<file path="src/rtl/slit_multi_ch_tx_gen.sv">
// N-channel framed test-pattern generator feeding the SiTCP TCP TX byte interface.
// Frames carry a 7-byte header, len payload words, and a 5A trailer. Channels are sent in ascending order.
module slit_multi_ch_tx_gen #(
   parameter int          N_CH       = 4,
   parameter int          DATA_BYTES = 4,
   parameter int          LEN_W      = 8,
   parameter logic [15:0] LFSR_SEED  = 16'hACE1
) (
   input  logic             CLK,
   input  logic             RST,
   input  logic             REG_WR_TRG,
   input  logic [LEN_W-1:0] REG_DATA_NUMBER,
   input  logic             REG_READY_ENB,
   input  logic [N_CH-1:0]  REG_CH_ENB,
   input  logic [6:0]       FLOW_DISABLE_RATE,
   input  logic [31:0]      MY_IP_ADDR,
   input  logic             TCP_TX_FULL,
   input  logic             NIM_IN,
   output logic             TCP_TX_WR,
   output logic [7:0]       TCP_TX_DATA,
   output logic             NIM_OUT,
   output logic             BUSY,
   output logic [15:0]      FRAME_CNT,
   output logic [2:0]       dbg_state
);

   localparam int         CH_W   = (N_CH > 1) ? $clog2(N_CH) : 1;
   localparam logic [1:0] LAST_B = 2'(DATA_BYTES - 1);

   typedef enum logic [2:0] {
      S_IDLE = 3'd0,
      S_HDR  = 3'd1,
      S_PAY  = 3'd2,
      S_TRL  = 3'd3,
      S_NEXT = 3'd4
   } state_t;

   state_t                    state;
   logic [CH_W-1:0]           ch;
   logic [N_CH-1:0]           mask_q;
   logic [LEN_W-1:0]          len_q;
   logic [LEN_W-1:0]          word_idx;
   logic [2:0]                hdr_idx;
   logic [1:0]                byte_idx;
   logic [15:0]               frame_cnt;
   logic [15:0]               lfsr;
   logic [2:0]                nim_sync;
   logic                      nim_rise;
   logic                      trig;
   logic                      dis;
   logic                      issue;
   logic                      cnt_inc;
   logic [CH_W-1:0]           first_ch;
   logic [CH_W-1:0]           next_ch;
   logic                      next_found;
   logic [15:0]               len16;
   logic [31:0]               word_full;
   logic [8*DATA_BYTES-1:0]   word;
   logic [8*DATA_BYTES-1:0]   shifted;
   logic [7:0]                cur_byte;
   logic                      unused_ip;

   assign unused_ip = ^MY_IP_ADDR[31:8];
   assign dbg_state = state;
   assign FRAME_CNT = frame_cnt;

   // nim_sync[1] is the synchronised level, nim_sync[2] its previous value
   always_ff @(posedge CLK) begin
      if (RST) nim_sync <= '0;
      else     nim_sync <= {nim_sync[1:0], NIM_IN};
   end

   assign nim_rise = nim_sync[1] & ~nim_sync[2];
   assign trig     = REG_WR_TRG | nim_rise;

   always_ff @(posedge CLK) begin
      if (RST) lfsr <= LFSR_SEED;
      else     lfsr <= {lfsr[0] ^ lfsr[2] ^ lfsr[3] ^ lfsr[5], lfsr[15:1]};
   end

   assign dis     = (lfsr[6:0] < FLOW_DISABLE_RATE);
   assign issue   = ((state == S_HDR) || (state == S_PAY) || (state == S_TRL)) && !TCP_TX_FULL && !dis;
   assign cnt_inc = issue && (state == S_TRL);

   always_ff @(posedge CLK) begin
      if (RST) frame_cnt <= '0;
      else     frame_cnt <= frame_cnt + 16'(cnt_inc);
   end

   // Descending scan so the last hit is the lowest qualifying channel
   always_comb begin
      first_ch   = '0;
      next_ch    = '0;
      next_found = 1'b0;
      for (int i = N_CH - 1; i >= 0; i--) begin
         if (REG_CH_ENB[i]) first_ch = CH_W'(i);
         if (mask_q[i] && (i > int'(ch))) begin
            next_ch    = CH_W'(i);
            next_found = 1'b1;
         end
      end
   end

   assign len16     = 16'(len_q);
   assign word_full = {8'(ch), 24'(word_idx)};
   assign word      = word_full[8*DATA_BYTES-1:0];
   assign shifted   = word << {byte_idx, 3'b000};

   always_comb begin
      cur_byte = 8'h00;
      case (state)
         S_HDR: begin
            case (hdr_idx)
               3'd0:    cur_byte = 8'hA5;
               3'd1:    cur_byte = 8'(ch);
               3'd2:    cur_byte = MY_IP_ADDR[7:0];
               3'd3:    cur_byte = frame_cnt[15:8];
               3'd4:    cur_byte = frame_cnt[7:0];
               3'd5:    cur_byte = len16[15:8];
               default: cur_byte = len16[7:0];
            endcase
         end
         S_PAY:   cur_byte = shifted[8*DATA_BYTES-1 -: 8];
         S_TRL:   cur_byte = 8'h5A;
         default: cur_byte = 8'h00;
      endcase
   end

   always_ff @(posedge CLK) begin
      if (RST) begin
         state       <= S_IDLE;
         ch          <= '0;
         mask_q      <= '0;
         len_q       <= '0;
         hdr_idx     <= '0;
         word_idx    <= '0;
         byte_idx    <= '0;
         TCP_TX_WR   <= 1'b0;
         TCP_TX_DATA <= 8'h00;
         BUSY        <= 1'b0;
         NIM_OUT     <= 1'b0;
      end else begin
         TCP_TX_WR <= issue;
         if (issue) TCP_TX_DATA <= cur_byte;
         case (state)
            S_IDLE: begin
               if (trig && REG_READY_ENB && (REG_CH_ENB != '0)) begin
                  len_q   <= REG_DATA_NUMBER;
                  mask_q  <= REG_CH_ENB;
                  ch      <= first_ch;
                  hdr_idx <= '0;
                  state   <= S_HDR;
                  BUSY    <= 1'b1;
                  NIM_OUT <= 1'b1;
               end
            end
            S_HDR: begin
               if (issue) begin
                  if (hdr_idx == 3'd6) begin
                     hdr_idx  <= '0;
                     word_idx <= '0;
                     byte_idx <= '0;
                     state    <= (len_q == '0) ? S_TRL : S_PAY;
                  end else begin
                     hdr_idx <= hdr_idx + 3'd1;
                  end
               end
            end
            S_PAY: begin
               if (issue) begin
                  if (byte_idx == LAST_B) begin
                     byte_idx <= '0;
                     if (word_idx == len_q - LEN_W'(1)) state <= S_TRL;
                     else                               word_idx <= word_idx + LEN_W'(1);
                  end else begin
                     byte_idx <= byte_idx + 2'd1;
                  end
               end
            end
            S_TRL: begin
               if (issue) state <= S_NEXT;
            end
            S_NEXT: begin
               // Losing READY only stops the burst between frames
               if (REG_READY_ENB && next_found) begin
                  ch    <= next_ch;
                  state <= S_HDR;
               end else begin
                  state   <= S_IDLE;
                  BUSY    <= 1'b0;
                  NIM_OUT <= 1'b0;
               end
            end
            default: state <= S_IDLE;
         endcase
      end
   end

endmodule
</file>
<file path="config.mk">
export PLATFORM = ihp-sg13g2
export DESIGN_NAME = slit_multi_ch_tx_gen
export DESIGN_NICKNAME = d
export VERILOG_FILES = /design/src/rtl/slit_multi_ch_tx_gen.sv
export SDC_FILE = /design/constraint.sdc
export NUM_CORES = 1
export LEC_CHECK = 0
export BUFFER_PORTS_ARGS = -buffer_cell sg13g2_buf_2
export CAP_MARGIN = 20
export CORE_AREA = 18 18 162 165
export DETAILED_ROUTE_END_ITERATION = 6
export DIE_AREA = 0 0 180 183
export HOLD_SLACK_MARGIN = 0.05
export PLACE_DENSITY = 0.61
export SLEW_MARGIN = 0
export SYNTH_ARGS = -nofsm -noshare
export SYNTH_HDL_FRONTEND = slang
export SYNTH_SLANG_ARGS = --single-unit
</file>
<file path="constraint.sdc">
create_clock -name CLK -period 1.9 [get_ports CLK]
set_clock_uncertainty 0.05 [all_clocks]
set_input_delay 0.475 -clock CLK [delete_from_list [all_inputs] [get_ports CLK]]
set_output_delay 0.475 -clock CLK [all_outputs]
set_load 0.01 [all_outputs]
</file>
<file path="ihp-sg13g2_excerpts/config.mk">
# From ihp-sg13g2/config.mk (excerpt)
# The design's config.mk overrides what is set with ?=.
export DONT_USE_CELLS += \
sg13g2_lgcp_1 \
sg13g2_sighold \
sg13g2_slgcp_1 \
sg13g2_dfrbp_2
export MIN_ROUTING_LAYER    ?= Metal2
export MAX_ROUTING_LAYER    ?= Metal5
</file>
<file path="ihp-sg13g2_excerpts/tech.lef">
# From ihp-sg13g2/lef/sg13g2_tech.lef (excerpt)
LAYER Metal2
  TYPE ROUTING ;
  DIRECTION VERTICAL ;
  PITCH 0.48 ;
  WIDTH 0.20 ;
END Metal2
LAYER Metal3
  TYPE ROUTING ;
  DIRECTION HORIZONTAL ;
  PITCH 0.42 ;
  WIDTH 0.20 ;
END Metal3
LAYER Metal4
  TYPE ROUTING ;
  DIRECTION VERTICAL ;
  PITCH 0.48 ;
  WIDTH 0.20 ;
END Metal4
LAYER Metal5
  TYPE ROUTING ;
  DIRECTION HORIZONTAL ;
  PITCH 0.42 ;
  WIDTH 0.20 ;
END Metal5
# From ihp-sg13g2/lef/sg13g2_stdcell.lef (excerpt)
SITE CoreSite
  CLASS CORE ;
  SIZE 0.48 BY 3.78 ;
END CoreSite
</file>
<file path="ihp-sg13g2_excerpts/setRC.tcl">
# From ihp-sg13g2/setRC.tcl (excerpt)
# kohm/um and pF/um, for estimates until the routed wires are extracted.
set_layer_rc -layer Metal2 -resistance 2.53519E-03 -capacitance 1.69121E-04
set_layer_rc -layer Metal3 -resistance 1.54329E-03 -capacitance 1.82832E-04
set_layer_rc -layer Metal4 -resistance 6.31424E-04 -capacitance 1.66454E-04
set_layer_rc -layer Metal5 -resistance 6.84051E-04 -capacitance 8.57431E-05
set_wire_rc -signal -resistance 2.07259E-03 -capacitance 1.73072E-04
set_wire_rc -clock -resistance 2.48603E-03 -capacitance 1.44812E-04
</file>
<file path="ihp-sg13g2_excerpts/cells.lib">
/* Parts of the Liberty data used for synthesis and timing (excerpt, values as in the source). It
   holds, for a selection of cell families, the type with the most instances after synthesis of the
   first run. Some cells of the worst setup path after layout of the first run are included. Delay
   tables are given for some arcs of that path, cut to the rows and columns near its slews and
   loads. Of an arc's conditions, only those that set its delay on the path are kept. Everything
   else is left out. */
/* ihp-sg13g2/lib/sg13g2_stdcell_typ_1p20V_25C.lib */
library (sg13g2_stdcell_typ_1p20V_25C) {
  delay_model : table_lookup;
  capacitive_load_unit (1,pf);
  leakage_power_unit : "1pW";
  time_unit : "1ns";
  voltage_unit : "1V";
  input_threshold_pct_fall : 50;
  input_threshold_pct_rise : 50;
  nom_temperature : 25;
  nom_voltage : 1.2;
  output_threshold_pct_fall : 50;
  output_threshold_pct_rise : 50;
  slew_lower_threshold_pct_fall : 20;
  slew_lower_threshold_pct_rise : 20;
  slew_upper_threshold_pct_fall : 80;
  slew_upper_threshold_pct_rise : 80;
  operating_conditions (sg13g2_stdcell_typ_1p20V_25C) {
    process : 1;
    temperature : 25;
    voltage : 1.2;
  }
  lu_table_template (TIMING_DELAY_7x7ds1) {
    variable_1 : input_net_transition;
    variable_2 : total_output_net_capacitance;
  }
  cell (sg13g2_and3_1) {
    area : 12.7008;
    pin (X) {
      direction : "output";
      function : "(A*B*C)";
      timing () {
        related_pin : "C";
        timing_sense : positive_unate;
        timing_type : combinational;
        cell_fall (TIMING_DELAY_7x7ds1) {
          index_1 ("0.0186, 0.0966");
          index_2 ("0.001, 0.0234");
          values ( \
            "0.0691248, 0.127808", \
            "0.107598, 0.167" \
          );
        }
      }
    }
    pin (A) {
      direction : "input";
      capacitance : 0.00253572;
    }
    pin (B) {
      direction : "input";
      capacitance : 0.00251441;
    }
    pin (C) {
      direction : "input";
      capacitance : 0.00252248;
    }
  }
  cell (sg13g2_dfrbpq_1) {
    area : 48.9888;
    cell_leakage_power : 510.516;
    pin (Q) {
      direction : "output";
      function : "IQ";
      timing () {
        related_pin : "CLK";
        timing_sense : non_unate;
        timing_type : rising_edge;
        cell_fall (TIMING_DELAY_7x7ds1) {
          index_1 ("0.0186, 0.0966");
          index_2 ("0.001, 0.0234, 0.039");
          values ( \
            "0.154285, 0.209118, 0.243731", \
            "0.191894, 0.246853, 0.281603" \
          );
        }
      }
    }
    pin (CLK) {
      direction : "input";
      capacitance : 0.00276968;
    }
    pin (D) {
      direction : "input";
      capacitance : 0.00141962;
    }
    pin (RESET_B) {
      direction : "input";
      capacitance : 0.00508666;
    }
    ff (IQ,IQN) {
      clear : "RESET_B'";
      clocked_on : "CLK";
      next_state : "D";
    }
  }
  cell (sg13g2_mux2_1) {
    area : 18.144;
    pin (X) {
      direction : "output";
      function : "(!S*A0)+(S*A1)";
      timing () {
        related_pin : "S";
        timing_sense : negative_unate;
        timing_type : combinational;
        when : "(A0 * !A1)";
        cell_fall (TIMING_DELAY_7x7ds1) {
          index_1 ("0.0966, 0.174, 0.3294");
          index_2 ("0.001, 0.0234");
          values ( \
            "0.171992, 0.237997", \
            "0.193266, 0.259153", \
            "0.223782, 0.289763" \
          );
        }
      }
    }
    pin (A0) {
      direction : "input";
      capacitance : 0.00278055;
    }
    pin (A1) {
      direction : "input";
      capacitance : 0.00288461;
    }
    pin (S) {
      direction : "input";
      capacitance : 0.00505031;
    }
  }
  cell (sg13g2_nor2_1) {
    area : 7.2576;
    cell_leakage_power : 82.9235;
    pin (Y) {
      direction : "output";
      function : "!(A+B)";
    }
    pin (A) {
      direction : "input";
      capacitance : 0.00304068;
    }
    pin (B) {
      direction : "input";
      capacitance : 0.00291906;
    }
  }
  cell (sg13g2_nor3_1) {
    area : 9.072;
    pin (Y) {
      direction : "output";
      function : "!(A+B+C)";
      timing () {
        related_pin : "C";
        timing_sense : negative_unate;
        timing_type : combinational;
        cell_rise (TIMING_DELAY_7x7ds1) {
          index_1 ("0.0186, 0.0966, 0.174");
          index_2 ("0.001, 0.0234, 0.039");
          values ( \
            "0.05497, 0.255903, 0.392517", \
            "0.079928, 0.28532, 0.42247", \
            "0.0963977, 0.315647, 0.452484" \
          );
        }
      }
    }
    pin (A) {
      direction : "input";
      capacitance : 0.00301098;
    }
    pin (B) {
      direction : "input";
      capacitance : 0.00302226;
    }
    pin (C) {
      direction : "input";
      capacitance : 0.00289876;
    }
  }
  cell (sg13g2_o21ai_1) {
    area : 9.072;
    cell_leakage_power : 126.64;
    pin (Y) {
      direction : "output";
      function : "!((A1+A2)*B1)";
      timing () {
        related_pin : "A1";
        timing_sense : negative_unate;
        timing_type : combinational;
        cell_fall (TIMING_DELAY_7x7ds1) {
          index_1 ("0.0186, 0.0966");
          index_2 ("0.001, 0.0234");
          values ( \
            "0.0463427, 0.141384", \
            "0.0732122, 0.176555" \
          );
        }
      }
    }
    pin (A1) {
      direction : "input";
      capacitance : 0.00337155;
    }
    pin (A2) {
      direction : "input";
      capacitance : 0.0033406;
    }
    pin (B1) {
      direction : "input";
      capacitance : 0.00320963;
    }
  }
}
</file>
=== Yosys cells after proc, flatten, opt, wreduce, memory -nomap -nowiden ===
Index checks and enable logic that the tools add are counted.

* Register bits: 75
* Input port bits: 57
* Output and inout bits: 30

* $add $sub $neg: 5
* Magnitude comparators: 4
* Equality and inequality tests: 22
* Shift-type cells: 1
* Multiplexer cells: 43
* Bitwise logic cells: 6
* Reduce and logical (&&, ||, !) cells: 27

{| class="wikitable"
|+ Operators by type and width
! cell !! count
|-
| 8-bit one-hot mux with 6 select lines || 1
|-
| 8-bit two-way mux || 5
|-
| 26-bit by 5-bit left shift with 32-bit output || 1
|-
| 3-bit two-way mux || 10
|-
| 2-bit two-way mux || 13
|-
| 8-bit one-hot mux with 3 select lines || 1
|-
| 16-bit by 1-bit adder with 16-bit output || 1
|-
| 8-bit one-hot mux with 2 select lines || 1
|-
| 3-bit one-hot mux with 5 select lines || 1
|-
| 2-bit != test (second input constant) || 7
|-
| 3-bit by 2-bit equality test with 1-bit output (second input constant) || 4
|-
| 3-bit equality test (second input constant) || 4
|-
| 1-bit logical AND || 9
|-
| 3-bit AND reduction || 3
|-
| 8-bit by 1-bit adder with 8-bit output (second input constant) || 1
|-
| 8-bit equality test || 1
|-
| 8-bit logical NOT || 1
|-
| 2-bit one-hot mux with 2 select lines || 2
|-
| 8-bit by 1-bit subtractor with 8-bit output (second input constant) || 1
|-
| 7-bit < comparator || 1
|-
| 1-bit two-way mux || 7
|-
| 7-bit AND reduction || 1
|-
| 3-bit by 1-bit equality test with 1-bit output (second input constant) || 2
|-
| 3-bit logical NOT || 2
|-
| other kinds (19) || 28
|}

=== Logic depth before layout (Yosys ltp) ===
Gate-level depths: netlist of the first run.

* Depth after elaboration: 8
* Depth in mapped cells: 11

=== Worst setup path before layout of the first run ===
OpenSTA, ideal clock, no wires.

* Path kind: input -> register
* From: input FLOW_DISABLE_RATE[6]
* To: register word_idx[7]
* Setup time: 0.117 ns
* Arrival: 1.516 ns
* Required time: 1.733 ns
* Setup slack: 0.218 ns
* Cell stages on the path: 9
* Buffers on the path: 2
* Cell sequence: nor2b_1 -> or4_1 -> or4_1 -> o21ai_1 -> buf_2 -> nand3b_1 -> buf_4 -> nor4_1 -> a21o_1

* Longest elaborated chain between the ends: 5
* Elaborated cells between the ends (all ways): 6
* Classes of those cells: 1 x order compare; 2 x eq/ne; 3 x reduce/logical

{| class="wikitable"
|+ RTL lines
! item !! RTL line !! text
|-
| from (decl) || 15 || <nowiki>input logic [6:0] FLOW_DISABLE_RATE,</nowiki>
|-
| 7-bit < comparator (*) || 81 || <nowiki>assign dis = (lfsr[6:0] < FLOW_DISABLE_RATE);</nowiki>
|-
| 1-bit logical NOT (*) || 82 || <nowiki>assign issue = ((state == S_HDR) || (state == S_PAY) || (state == S_TRL)) && !TCP_TX_FULL && !dis;</nowiki>
|-
| 1-bit logical AND (*) || 82 ||
|-
| 2-bit != test (no source line) || - ||
|-
| 6-bit AND reduction (no source line) (*) || - ||
|-
| to (signal assigned) || 174 || <nowiki>else word_idx <= word_idx + LEN_W'(1);</nowiki>
|-
| to (decl) || 42 || <nowiki>logic [LEN_W-1:0] word_idx;</nowiki>
|}

Mark *: on every way between the ends. The rest lies on a longest branch, timed or not.
A chain may end at the register's enable or synchronous reset.

=== Final worst setup path of the first run ===
* From: register len_q[0]
* To: register word_idx[3]

* Longest elaborated chain between the ends: 4

{| class="wikitable"
|+ RTL lines
! item !! RTL line !! text
|-
| from (decl) || 41 || <nowiki>logic [LEN_W-1:0] len_q;</nowiki>
|-
| from (signal assigned) || 134 || <nowiki>len_q <= '0;</nowiki>
|-
| from (signal assigned) || 148 || <nowiki>len_q <= REG_DATA_NUMBER;</nowiki>
|-
| 8-bit by 1-bit subtractor with 8-bit output || 173 || <nowiki>if (word_idx == len_q - LEN_W'(1)) state <= S_TRL;</nowiki>
|-
| 8-bit equality test || 173 ||
|-
| 2-bit != test (no source line) || - ||
|-
| 6-bit AND reduction (no source line) || - ||
|}

Every way passes these cells.

=== The excerpt's cells in the synthesized netlist of the first run ===
{| class="wikitable"
|+ Cells by type
! library cell !! count !! area of all instances (µm²)
|-
| dfrbpq_1 || 74 || 3625.2
|-
| nor2_1 || 55 || 399.2
|-
| o21ai_1 || 34 || 308.4
|-
| nor3_1 || 18 || 163.3
|-
| mux2_1 || 16 || 290.3
|-
| and3_1 || 4 || 50.8
|-
| types not in the excerpt (32) || 311 || 3321.4
|-
| total || 512 || 8158.6
|}

=== Slew, load and delay along the final worst setup path of the first run ===
Loads are pin plus wire capacitance. Wire resistance can move a delay away from a plain table lookup.

* Path kind: register -> register
* Clock arrival at the launching flip-flop: 0.2957 ns

{| class="wikitable"
|+ Arcs
! library cell !! arc !! edge in and out !! input wire delay (ns) !! input slew (ns) !! fanout !! output load (pF) !! arc delay (ns) !! arrival at the output (ns)
|-
| dfrbpq_1 || CLK -> Q || rise -> fall || 0.0000 || 0.0288 || 2 || 0.0079 || 0.1760 || 0.4717
|-
| or4_1 || A -> X || fall -> fall || 0.0001 || 0.0331 || 4 || 0.0211 || 0.2691 || 0.7408
|-
| nor3_2 || C -> Y || fall -> rise || 0.0003 || 0.1044 || 2 || 0.0132 || 0.1282 || 0.8693
|-
| mux2_1 || S -> X || rise -> fall || 0.0001 || 0.1238 || 1 || 0.0075 || 0.1984 || 1.0678
|-
| nor4_2 || C -> Y || fall -> rise || 0.0001 || 0.0468 || 6 || 0.0314 || 0.2830 || 1.3509
|-
| buf_2 || A -> X || rise -> rise || 0.0009 || 0.3114 || 5 || 0.0200 || 0.1803 || 1.5321
|-
| o21ai_1 || A1 -> Y || rise -> fall || 0.0001 || 0.0594 || 1 || 0.0046 || 0.0766 || 1.6088
|-
| and3_1 || C -> X || fall -> fall || 0.0000 || 0.0537 || 1 || 0.0040 || 0.0943 || 1.7031
|-
| nor3_1 || C -> Y || fall -> rise || 0.0000 || 0.0261 || 1 || 0.0056 || 0.0992 || 1.8023
|}

* Arrival: 1.8024 ns
* Required time: 2.0040 ns
* Setup slack: 0.2016 ns

==> results of run 1 <==
cells in the final DEF, fill, tap and decap left out, types with 21 or more instances in the layout:
| cell type | Yosys | routed |
|---|---|---|
| nand2b_1 | 25 | 25 |
| a21oi_1 | 26 | 26 |
| o21ai_1 | 34 | 34 |
| tiehi | 1 | 74 |
| nor2b_1 | 40 | 40 |
| nor2_1 | 55 | 55 |
| buf_2 | 7 | 69 |
| buf_1 | 18 | 41 |
| dfrbpq_1 | 74 | 74 |
| inv_1 | 15 | 21 |
worst paths after layout:
| kind | end | slack [ps] | depth (start not counted) |
|---|---|---|---|
| hold / removal | nim_sync[1] | 210 | 1 |
| setup reg to reg | word_idx[3] | 200 | 8 |
| hold reg to reg | nim_sync[1] | 210 | 1 |
| setup / recovery | word_idx[3] | 200 | 8 |
state kept, by name, indices dropped and copies added, names as in the netlist:
name,flops
hdr_idx,3
dbg_state,3
BUSY,1
lfsr,16
nim_sync,3
len_q,8
TCP_TX_DATA,8
byte_idx,2
TCP_TX_WR,1
word_idx,8
ch,2
mask_q,3
FRAME_CNT,16
cells by family (layout without fill, tap and decap cells):
kind of cell | count (synthesis) | in the layout | share of synthesized area (%)
simple gates | 242 | 242 | 27.49
compound gates | 95 | 95 | 11.87
flops | 74 | 74 | 44.43
buf+inv | 61 | 151 | 8.406
xor+xnor | 22 | 22 | 3.914
mux | 17 | 17 | 3.803
other cells | 1 | 74 | 0.08896
stage by stage:
step / std cells / total power (W) / TNS (ps) / worst slack [ps]
after floorplan: 585 / 0.002389 / 0 / 217.6
after global placement: 652 / 0.002459 / -3.190 / -3.190
after detailed placement: 652 / 0.002463 / -35.55 / -16.46
after CTS: 675 / 0.004292 / 0 / 209.6
after global routing: 675 / 0.004397 / 0 / 61.95
final: 675 / 0.004260 / 0 / 201.6
Yosys cell counts (15+ instances only):
| library cell | n |
|---|---|
| dfrbpq_1 | 74 |
| nor2_1 | 55 |
| nor2b_1 | 40 |
| o21ai_1 | 34 |
| a21oi_1 | 26 |
| nand2b_1 | 25 |
| a22oi_1 | 20 |
| nand2_1 | 19 |
| nand3_1 | 19 |
| buf_1 | 18 |
| nor3_1 | 18 |
| xor2_1 | 17 |
| mux2_1 | 16 |
| inv_1 | 15 |
power breakdown:
| group | total [W] | switching [W] | internal [W] |
|---|---|---|---|
| combinational | 0.000267 | 0.000140 | 0.000127 |
| sequential | 0.00218 | 0.0000233 | 0.00216 |
| clock | 0.00181 | 0.000545 | 0.00127 |
layout make-up:
type | count | area share, %
clock buffers | 17 | 7.612
inverters | 16 | 0.9031
flip-flops and latches | 74 | 36.82
clock inverters | 6 | 0.3317
repair buffers | 112 | 9.860
tie cells | 74 | 5.455
multi-input cells | 376 | 39.02
metal layers:
metal | share of wire, % | routed length [um] | vias up | GRT usage, %
Metal1 | - | - | 2067 | -
Metal2 | 56 | 9161 | 1736 | 18.57
Metal3 | 41 | 6813 | 85 | 10.11
Metal4 | 2.8 | 460 | 0 | 0
Metal5 | 0 | 0 | - | 0
==> impl_metrics.csv, run 1 <==
group,metric,value,unit
clocking,clk_path_buf_depth,2,
cells_and_area,final_nets,728,
timing,hold_viol_final,0,
global_routing,track_usage,6.896,%
logic_synthesis,yosysUniqueCellTypes,38,
power_and_ir_drop,p_leak,722.0,nW
clocking,cts_setup_buffers,0,
cells_and_area,diodes,0,
setup_path,cp_max_fo,6,
die,dieArea,32940,um^2
global_routing,antenna_found_initial,0,
setup_path,regToRegStartpoint,"len_q[0]",
power_and_ir_drop,powerDensity,432.7,nW/um^2
logic_synthesis,synthCells,512,
die,std_cell_rows,38,
setup_path,startpoint,"len_q[0]",
timing,post-route-min-period,1698,ps
setup_path,slowest_delay,280,ps
cells_and_area,multiInputGateArea,3841,um^2
logic_synthesis,synth.avg_cell_area,15.94,um^2
die,initial_core_util,39.58,%
status,status,"finished with violations",
logic_synthesis,yosysWarningCount,1,
logic_synthesis,synth_seq_cells,74,
timing,tightest_slew,311.3,ps
global_routing,grt_pass1_vias,3901,
global_routing,globalRouteOverflowTotal,0,
routing,drc_errors,0,
cells_and_area,final_layout_size_suffix_gt1_share,15.26,%
die,core,20620,um^2
die,io_pins,87,
die,die_w,180,um
setup_path,cpMaxStageDelayCell,"nor4_2",
cells_and_area,area_delta_synth_final,20.66,%
timing,fmax,588.8,MHz
clocking,cts-root-buf,"buf_8",
setup_path,path_cells,"or4_1, nor3_2, mux2_1, nor4_2, buf_2, o21ai_1, and3_1, nor3_1",
setup_path,arrival,1800,ps
timing,slew_headroom,87.58,%
routing,wirelength,16440,um
timing,finalCritPeriodShare,89.39,%
global_routing,grt_max_degree,17,
hold_path,min_from,"nim_sync[0]",
routing,drt-initial-drc-count,274,
logic_synthesis,seq_area_frac_synth,44.43,%
setup_path,cp.required,2000,ps
timing,holdWs,206.0,ps
timing,slew_violations,0,
placed_design,gp_congestion,0.4990,
clocking,worstSkewPairLatency,300,ps
clocking,cts_tree,"built",
cells_and_area,fillers,1245,
placed_design,place_area,9063,um^2
cells_and_area,fin_util,47.76,%
routing,via_per_inst,5.760,
power_and_ir_drop,ir_worst_vdd,8.450,mV
logic_synthesis,netlist.area_leader.share,44.43,%
global_routing,grt_pass1_wl,25650,um
logic_synthesis,yosys-top-cells-area,"dfrbpq_1 (44%), nor2_1 (4.9%), nor2b_1 (4.4%), o21ai_1 (3.8%), mux2_1 (3.6%)",
placed_design,portBuffers,62,
routing,vias,3888,
cells_and_area,design_area,9845,um^2
clocking,cts-hold-fix-buffers,0,
logic_synthesis,syn-cell-area,8159,um^2
setup_path,cp-start-kind,"register",
clocking,cts_resized,0,
routing,ant_nets,0,
timing,drv_fanout,1,
die,well_tap_count,0,
cells_and_area,seq_area,3625,um^2
setup_path,critPathCaptureType,"register",
setup_path,crit_buf_inv,1,
routing,wl_per_cell,24.35,um
clocking,clock_sinks,74,
clocking,h-tree-depth,4,
placed_design,dp_hpwl,13100,um
setup_path,crit_type,"register to register",
run,cap_viol_max_count,0,
timing,setup_violations,0,
clocking,cts-buffers-inserted,17,
routing,first_pass_iters,4,
die,die_h,183,um
hold_path,holdCritPathClass,"register to register",
timing,rsz0062_at_grt,"no",
logic_synthesis,ys.flop_type,"dfrbpq_1",
setup_path,crit_family,"simple AND/OR/NAND/NOR gates",
logic_synthesis,synth_top_cell_by_area,"dfrbpq_1",
status,failed_checks,"fanout limit",
clocking,path_clk_slew,30,ps
Note: power is estimated with default switching activity, not from simulation.
==> inputs of run 2 (changes only) <==
--- a/config.mk
+++ b/config.mk
@@ -7,9 +7,9 @@
 export LEC_CHECK = 0
 export BUFFER_PORTS_ARGS = -buffer_cell sg13g2_buf_2
 export CAP_MARGIN = 20
-export CORE_AREA = 18 18 162 165
+export CORE_AREA = 18 18 120 224
 export DETAILED_ROUTE_END_ITERATION = 6
-export DIE_AREA = 0 0 180 183
+export DIE_AREA = 0 0 138 242
 export HOLD_SLACK_MARGIN = 0.05
 export PLACE_DENSITY = 0.61
 export SLEW_MARGIN = 0
==> constraint.sdc (replaced) <==
create_clock -name CLK -period 1.9 [get_ports CLK]
set_clock_uncertainty 0.05 [all_clocks]
set_input_delay 0.475 -clock CLK [delete_from_list [all_inputs] [get_ports CLK]]
set_output_delay 0.475 -clock CLK [all_outputs]
set_load 0.05 [all_outputs]
==> impl_metrics.csv, run 2 (synthesized netlist as in run 1, its figures left out) <==
group,metric,value,unit
power_and_ir_drop,p_leak,725.2,nW
setup_path,cp_max_fo,8,
clocking,clock_sinks,74,
routing,wl_metal3,7410,um
hold_path,min_from,"lfsr[13]",
die,core,20770,um^2
cells_and_area,layout_common_cells,"dfrbpq_1 (74), tiehi (74), buf_2 (67)",
timing,finalCritPeriodShare,88.16,%
clocking,cts-hold-fix-buffers,0,
timing,hold_viol_final,0,
setup_path,cp-start-kind,"register",
setup_path,regToRegStartpoint,"len_q[0]",
timing,rsz0062_at_grt,"no",
clocking,path_clk_slew,30,ps
global_routing,grt_pass1_vias,3946,
routing,via_per_inst,5.745,
timing,holdWs,208.8,ps
routing,wl_metal4,454,um
setup_path,arrival,1780,ps
routing,wl_per_cell,24.76,um
hold_path,holdCritPathClass,"register to register",
timing,post-route-min-period,1675,ps
routing,drc_errors,0,
clocking,clk_path_buf_depth,2,
placed_design,portBuffers,62,
clocking,cts-root-buf,"buf_8",
global_routing,antenna_found_initial,0,
cells_and_area,final_nets,728,
placed_design,gp_congestion,0.5331,
placed_design,dp_hpwl,13150,um
setup_path,critPathCaptureType,"register",
placed_design,dp_worst_setup_slack,4.275,ps
clocking,cts_setup_buffers,0,
routing,wirelength,16710,um
routing,vias,3878,
clocking,cts_resized,0,
timing,fmax,597.0,MHz
power_and_ir_drop,powerDensity,434.9,nW/um^2
status,status,"finished with violations",
clocking,h-tree-depth,4,
power_and_ir_drop,ir_worst_vdd,5.255,mV
timing,slew_headroom,84.21,%
timing,worst_slack,225.0,ps
setup_path,worst-r2r-cell-count,8,
routing,ant_nets,0,
setup_path,cp.required,2010,ps
global_routing,track_usage,7.178,%
die,die_h,242,um
die,initial_core_util,39.28,%
die,dieArea,33400,um^2
hold_path,min_delay_path_depth,1,
clocking,cts_tree,"built",
routing,first_pass_iters,4,
timing,setup-tns-final,0,ps
clocking,worstSkewPairLatency,300,ps
cells_and_area,area_delta_synth_final,20.88,%
die,std_cell_rows,54,
die,io_pins,87,
setup_path,startpoint,"len_q[0]",
timing,setup_violations,0,
run,cap_viol_max_count,0,
global_routing,globalRouteOverflowTotal,0,
die,well_tap_count,0,
cells_and_area,diodes,0,
clocking,cts-buffers-inserted,17,
timing,slew_violations,0,
timing,tightest_slew,395.9,ps
global_routing,grt_max_degree,17,
routing,wl_metal2,8844,um
routing,drt-initial-drc-count,225,
cells_and_area,final_layout_size_suffix_gt1_share,15.41,%
setup_path,crit_type,"register to register",
status,failed_checks,"fanout limit",
timing,drv_fanout,1,
die,die_w,138,um
global_routing,grt_pass1_wl,26020,um
run 2: cell count changes in the layout (fill, tap and decap cells not counted):
cell   change
buf_1      -1
buf_2      -2
buf_4      +3
run 2: where the power goes:
group / switching (W) / internal [W]
Clock: 0.000558 / 0.00127
Combinational: 0.000158 / 0.000125
Sequential: 0.0000222 / 0.00216
Total: 0.000738 / 0.00355
run 2: cell type report:
class	count	area, um^2
fill	1276	10910
multi-input combinational	376	3841
sequential	74	3625
timing repair buffer	112	988.8
clock buffer	17	749.3
tie	74	537.1
inverter	16	88.91
clock inverter	6	32.66
run 2: worst max-delay path, cell delays in order, from the launching register on:
cell,delay (ps)
dfrbpq_1,180
or4_1,280
nor3_2,140
mux2_1,210
nor4_2,190
buf_1,210
o21ai_1,90
and3_1,90
nor3_1,90
run 2: worst paths after layout:
| kind | endpoint | slack, ps |
|---|---|---|
| worst max-delay path | word_idx[3] | 230 |
| worst min-delay path | lfsr[12] | 210 |
| worst max register to register | word_idx[3] | 230 |
| worst min register to register | lfsr[12] | 210 |
run 2: per-layer routing:
layer	global-route usage, %	vias to the layer above	part of all wire, %
Metal1	-	2070	-
Metal2	18.45	1741	53
Metal3	11.03	67	44
Metal4	0.1967	0	2.7
Metal5	0	-	0
run 2: per-stage QoR:
| stage | area (um^2) | instances | power (W) | util (%) |
|---|---|---|---|---|
| after global routing | 9863 | 675 | 0.004420 | 47.48 |
| after floorplan | 8689 | 585 | 0.002406 | - |
| after global placement | 9081 | 652 | 0.002474 | 43.72 |
| after detailed placement | 9081 | 652 | 0.002478 | 43.72 |
| final | 9863 | 675 | 0.004290 | 47.48 |
| after CTS | 9863 | 675 | 0.004319 | 47.48 |
==> inputs of run 3 (changes only) <==
--- a/config.mk
+++ b/config.mk
@@ -7,11 +7,11 @@
 export LEC_CHECK = 0
 export BUFFER_PORTS_ARGS = -buffer_cell sg13g2_buf_2
 export CAP_MARGIN = 20
-export CORE_AREA = 18 18 120 224
+export CORE_AREA = 18 18 104 192
 export DETAILED_ROUTE_END_ITERATION = 6
-export DIE_AREA = 0 0 138 242
+export DIE_AREA = 0 0 122 210
 export HOLD_SLACK_MARGIN = 0.05
-export PLACE_DENSITY = 0.61
+export PLACE_DENSITY = 0.82
 export SLEW_MARGIN = 0
 export SYNTH_ARGS = -nofsm -noshare
 export SYNTH_HDL_FRONTEND = slang
==> impl_metrics.csv, run 3 (synthesized netlist as in run 1, its figures left out) <==
group,metric,value,unit
status,status,"finished with violations",
status,failed_checks,"fanout limit",
routing,drt-initial-drc-count,254,
timing,setup_violations,0,
cells_and_area,diodes,0,
cells_and_area,final_nets,722,
clocking,cts_resized,0,
global_routing,globalRouteOverflowTotal,0,
routing,drc_errors,0,
timing,rsz0062_at_grt,"no",
clocking,clock_sinks,74,
clocking,cts_setup_buffers,0,
routing,wl_per_cell,24.76,um
run,cap_viol_max_count,0,
timing,setup-tns-final,0,ps
global_routing,grt_pass1_vias,3817,
setup_path,cp.required,2020,ps
hold_path,holdCritPathClass,"register to register",
global_routing,grt_max_degree,17,
routing,wl_metal3,5293,um
timing,finalCritPeriodShare,91.21,%
clocking,path_clk_slew,30,ps
timing,fmax,577.1,MHz
setup_path,cp-start-kind,"register",
timing,post-route-min-period,1733,ps
routing,vias,4082,
timing,slew_violations,0,
routing,wl_metal4,1835,um
die,initial_core_util,56.14,%
placed_design,gp_congestion,0.5156,
clocking,cts-hold-fix-buffers,0,
die,std_cell_rows,45,
clocking,clk_path_buf_depth,2,
power_and_ir_drop,ir_worst_vdd,4.185,mV
clocking,cts_tree,"built",
power_and_ir_drop,p_leak,351.1,nW
routing,via_per_inst,6.102,
cells_and_area,multiInputGateArea,3841,um^2
global_routing,grt_pass1_wl,25680,um
cells_and_area,area_delta_synth_final,19.99,%
cells_and_area,final_layout_size_suffix_gt1_share,15.25,%
routing,wl_metal2,9380,um
timing,slew_headroom,85.24,%
setup_path,reg2reg_setup_slack,170,ps
setup_path,cp_max_fo,8,
cells_and_area,seq_area,3625,um^2
placed_design,portBuffers,62,
power_and_ir_drop,powerDensity,433.9,nW/um^2
routing,ant_nets,0,
routing,wirelength,16560,um
routing,first_pass_iters,4,
clocking,cts-buffers-inserted,17,
cells_and_area,fillers,741,
clocking,cts-root-buf,"buf_8",
setup_path,cpMaxStageDelayCell,"dfrbpq_1",
global_routing,antenna_found_initial,0,
die,well_tap_count,0,
cells_and_area,layout_common_cells,"dfrbpq_1 (74), tiehi (74), buf_2 (68)",
die,core,14530,um^2
timing,hold_viol_final,0,
timing,holdWs,210.5,ps
die,io_pins,87,
timing,tightest_slew,370.0,ps
timing,drv_fanout,1,
die,dieArea,25620,um^2
setup_path,path_cells,"nor2_2, or4_1, or4_1, o21ai_1, buf_2, buf_2, nand4_1, xor2_1, nor2_1",
clocking,h-tree-depth,4,
setup_path,crit_type,"register to register",
die,die_h,210,um
clocking,worstSkewPairLatency,300,ps
setup_path,slowest_delay,260,ps
placed_design,dp_hpwl,13330,um
setup_path,arrival,1850,ps
global_routing,track_usage,9.130,%
die,die_w,122,um
setup_path,critPathCaptureType,"register",
-- run 3: cell count changes in the layout (fill, tap and decap cells not counted), sizes merged --
cell  before  now
buf      129  123
-- run 3: power by group --
group	switching, W	internal [W]	total (W)
Combinational	0.000161	0.000124	0.000285
Sequential	0.0000217	0.00216	0.00218
Clock	0.000516	0.00127	0.00178
Total	0.000699	0.00355	0.00425
-- run 3: layout make-up --
cell class,count,share of cell area [%]
Timing Repair Buffer,106,9.359
Clock inverter,6,0.3336
Tie cell,74,5.486
Sequential cell,74,37.03
Multi-Input combinational cell,376,39.23
Inverter,16,0.9081
Clock buffer,17,7.654
-- run 3: per-layer routing --
metal | GRT usage (%) | vias to the layer above | part of all wire [%]
Metal4 | 1.598 | 6 | 11
Metal2 | 25.64 | 1781 | 57
Metal1 | - | 2046 | -
Metal3 | 10.71 | 249 | 32
Metal5 | 0 | - | 0.32
-- run 3: final timing paths --
check	depth (start not counted)	to	from
max reg2reg	9	FRAME_CNT[6]	dbg_state[1]
min	1	nim_sync[1]	nim_sync[0]
max	9	FRAME_CNT[6]	dbg_state[1]
min reg2reg	1	nim_sync[1]	nim_sync[0]
-- run 3: through the flow --
stage               setup slack, ps  instances  instance area [um^2]  util (%)  power (W)
finish                        167.1        669                  9791     67.37   0.004248
floorplan                     217.6        585                  8689         -   0.002406
global placement           -0.01754        646                  9009     61.99   0.002467
CTS                           177.5        669                  9791     67.37   0.004270
detailed placement           -71.74        646                  9009     61.99   0.002476
global route                  58.23        669                  9791     67.37   0.004366
-- run 3: worst max-delay path, delay by kind of cell, from the launching register on --
family	cells	cell delay, ps
xor+xnor	1	140
compound gates	1	140
flops	1	260
simple gates	5	730
buf+inv	2	290
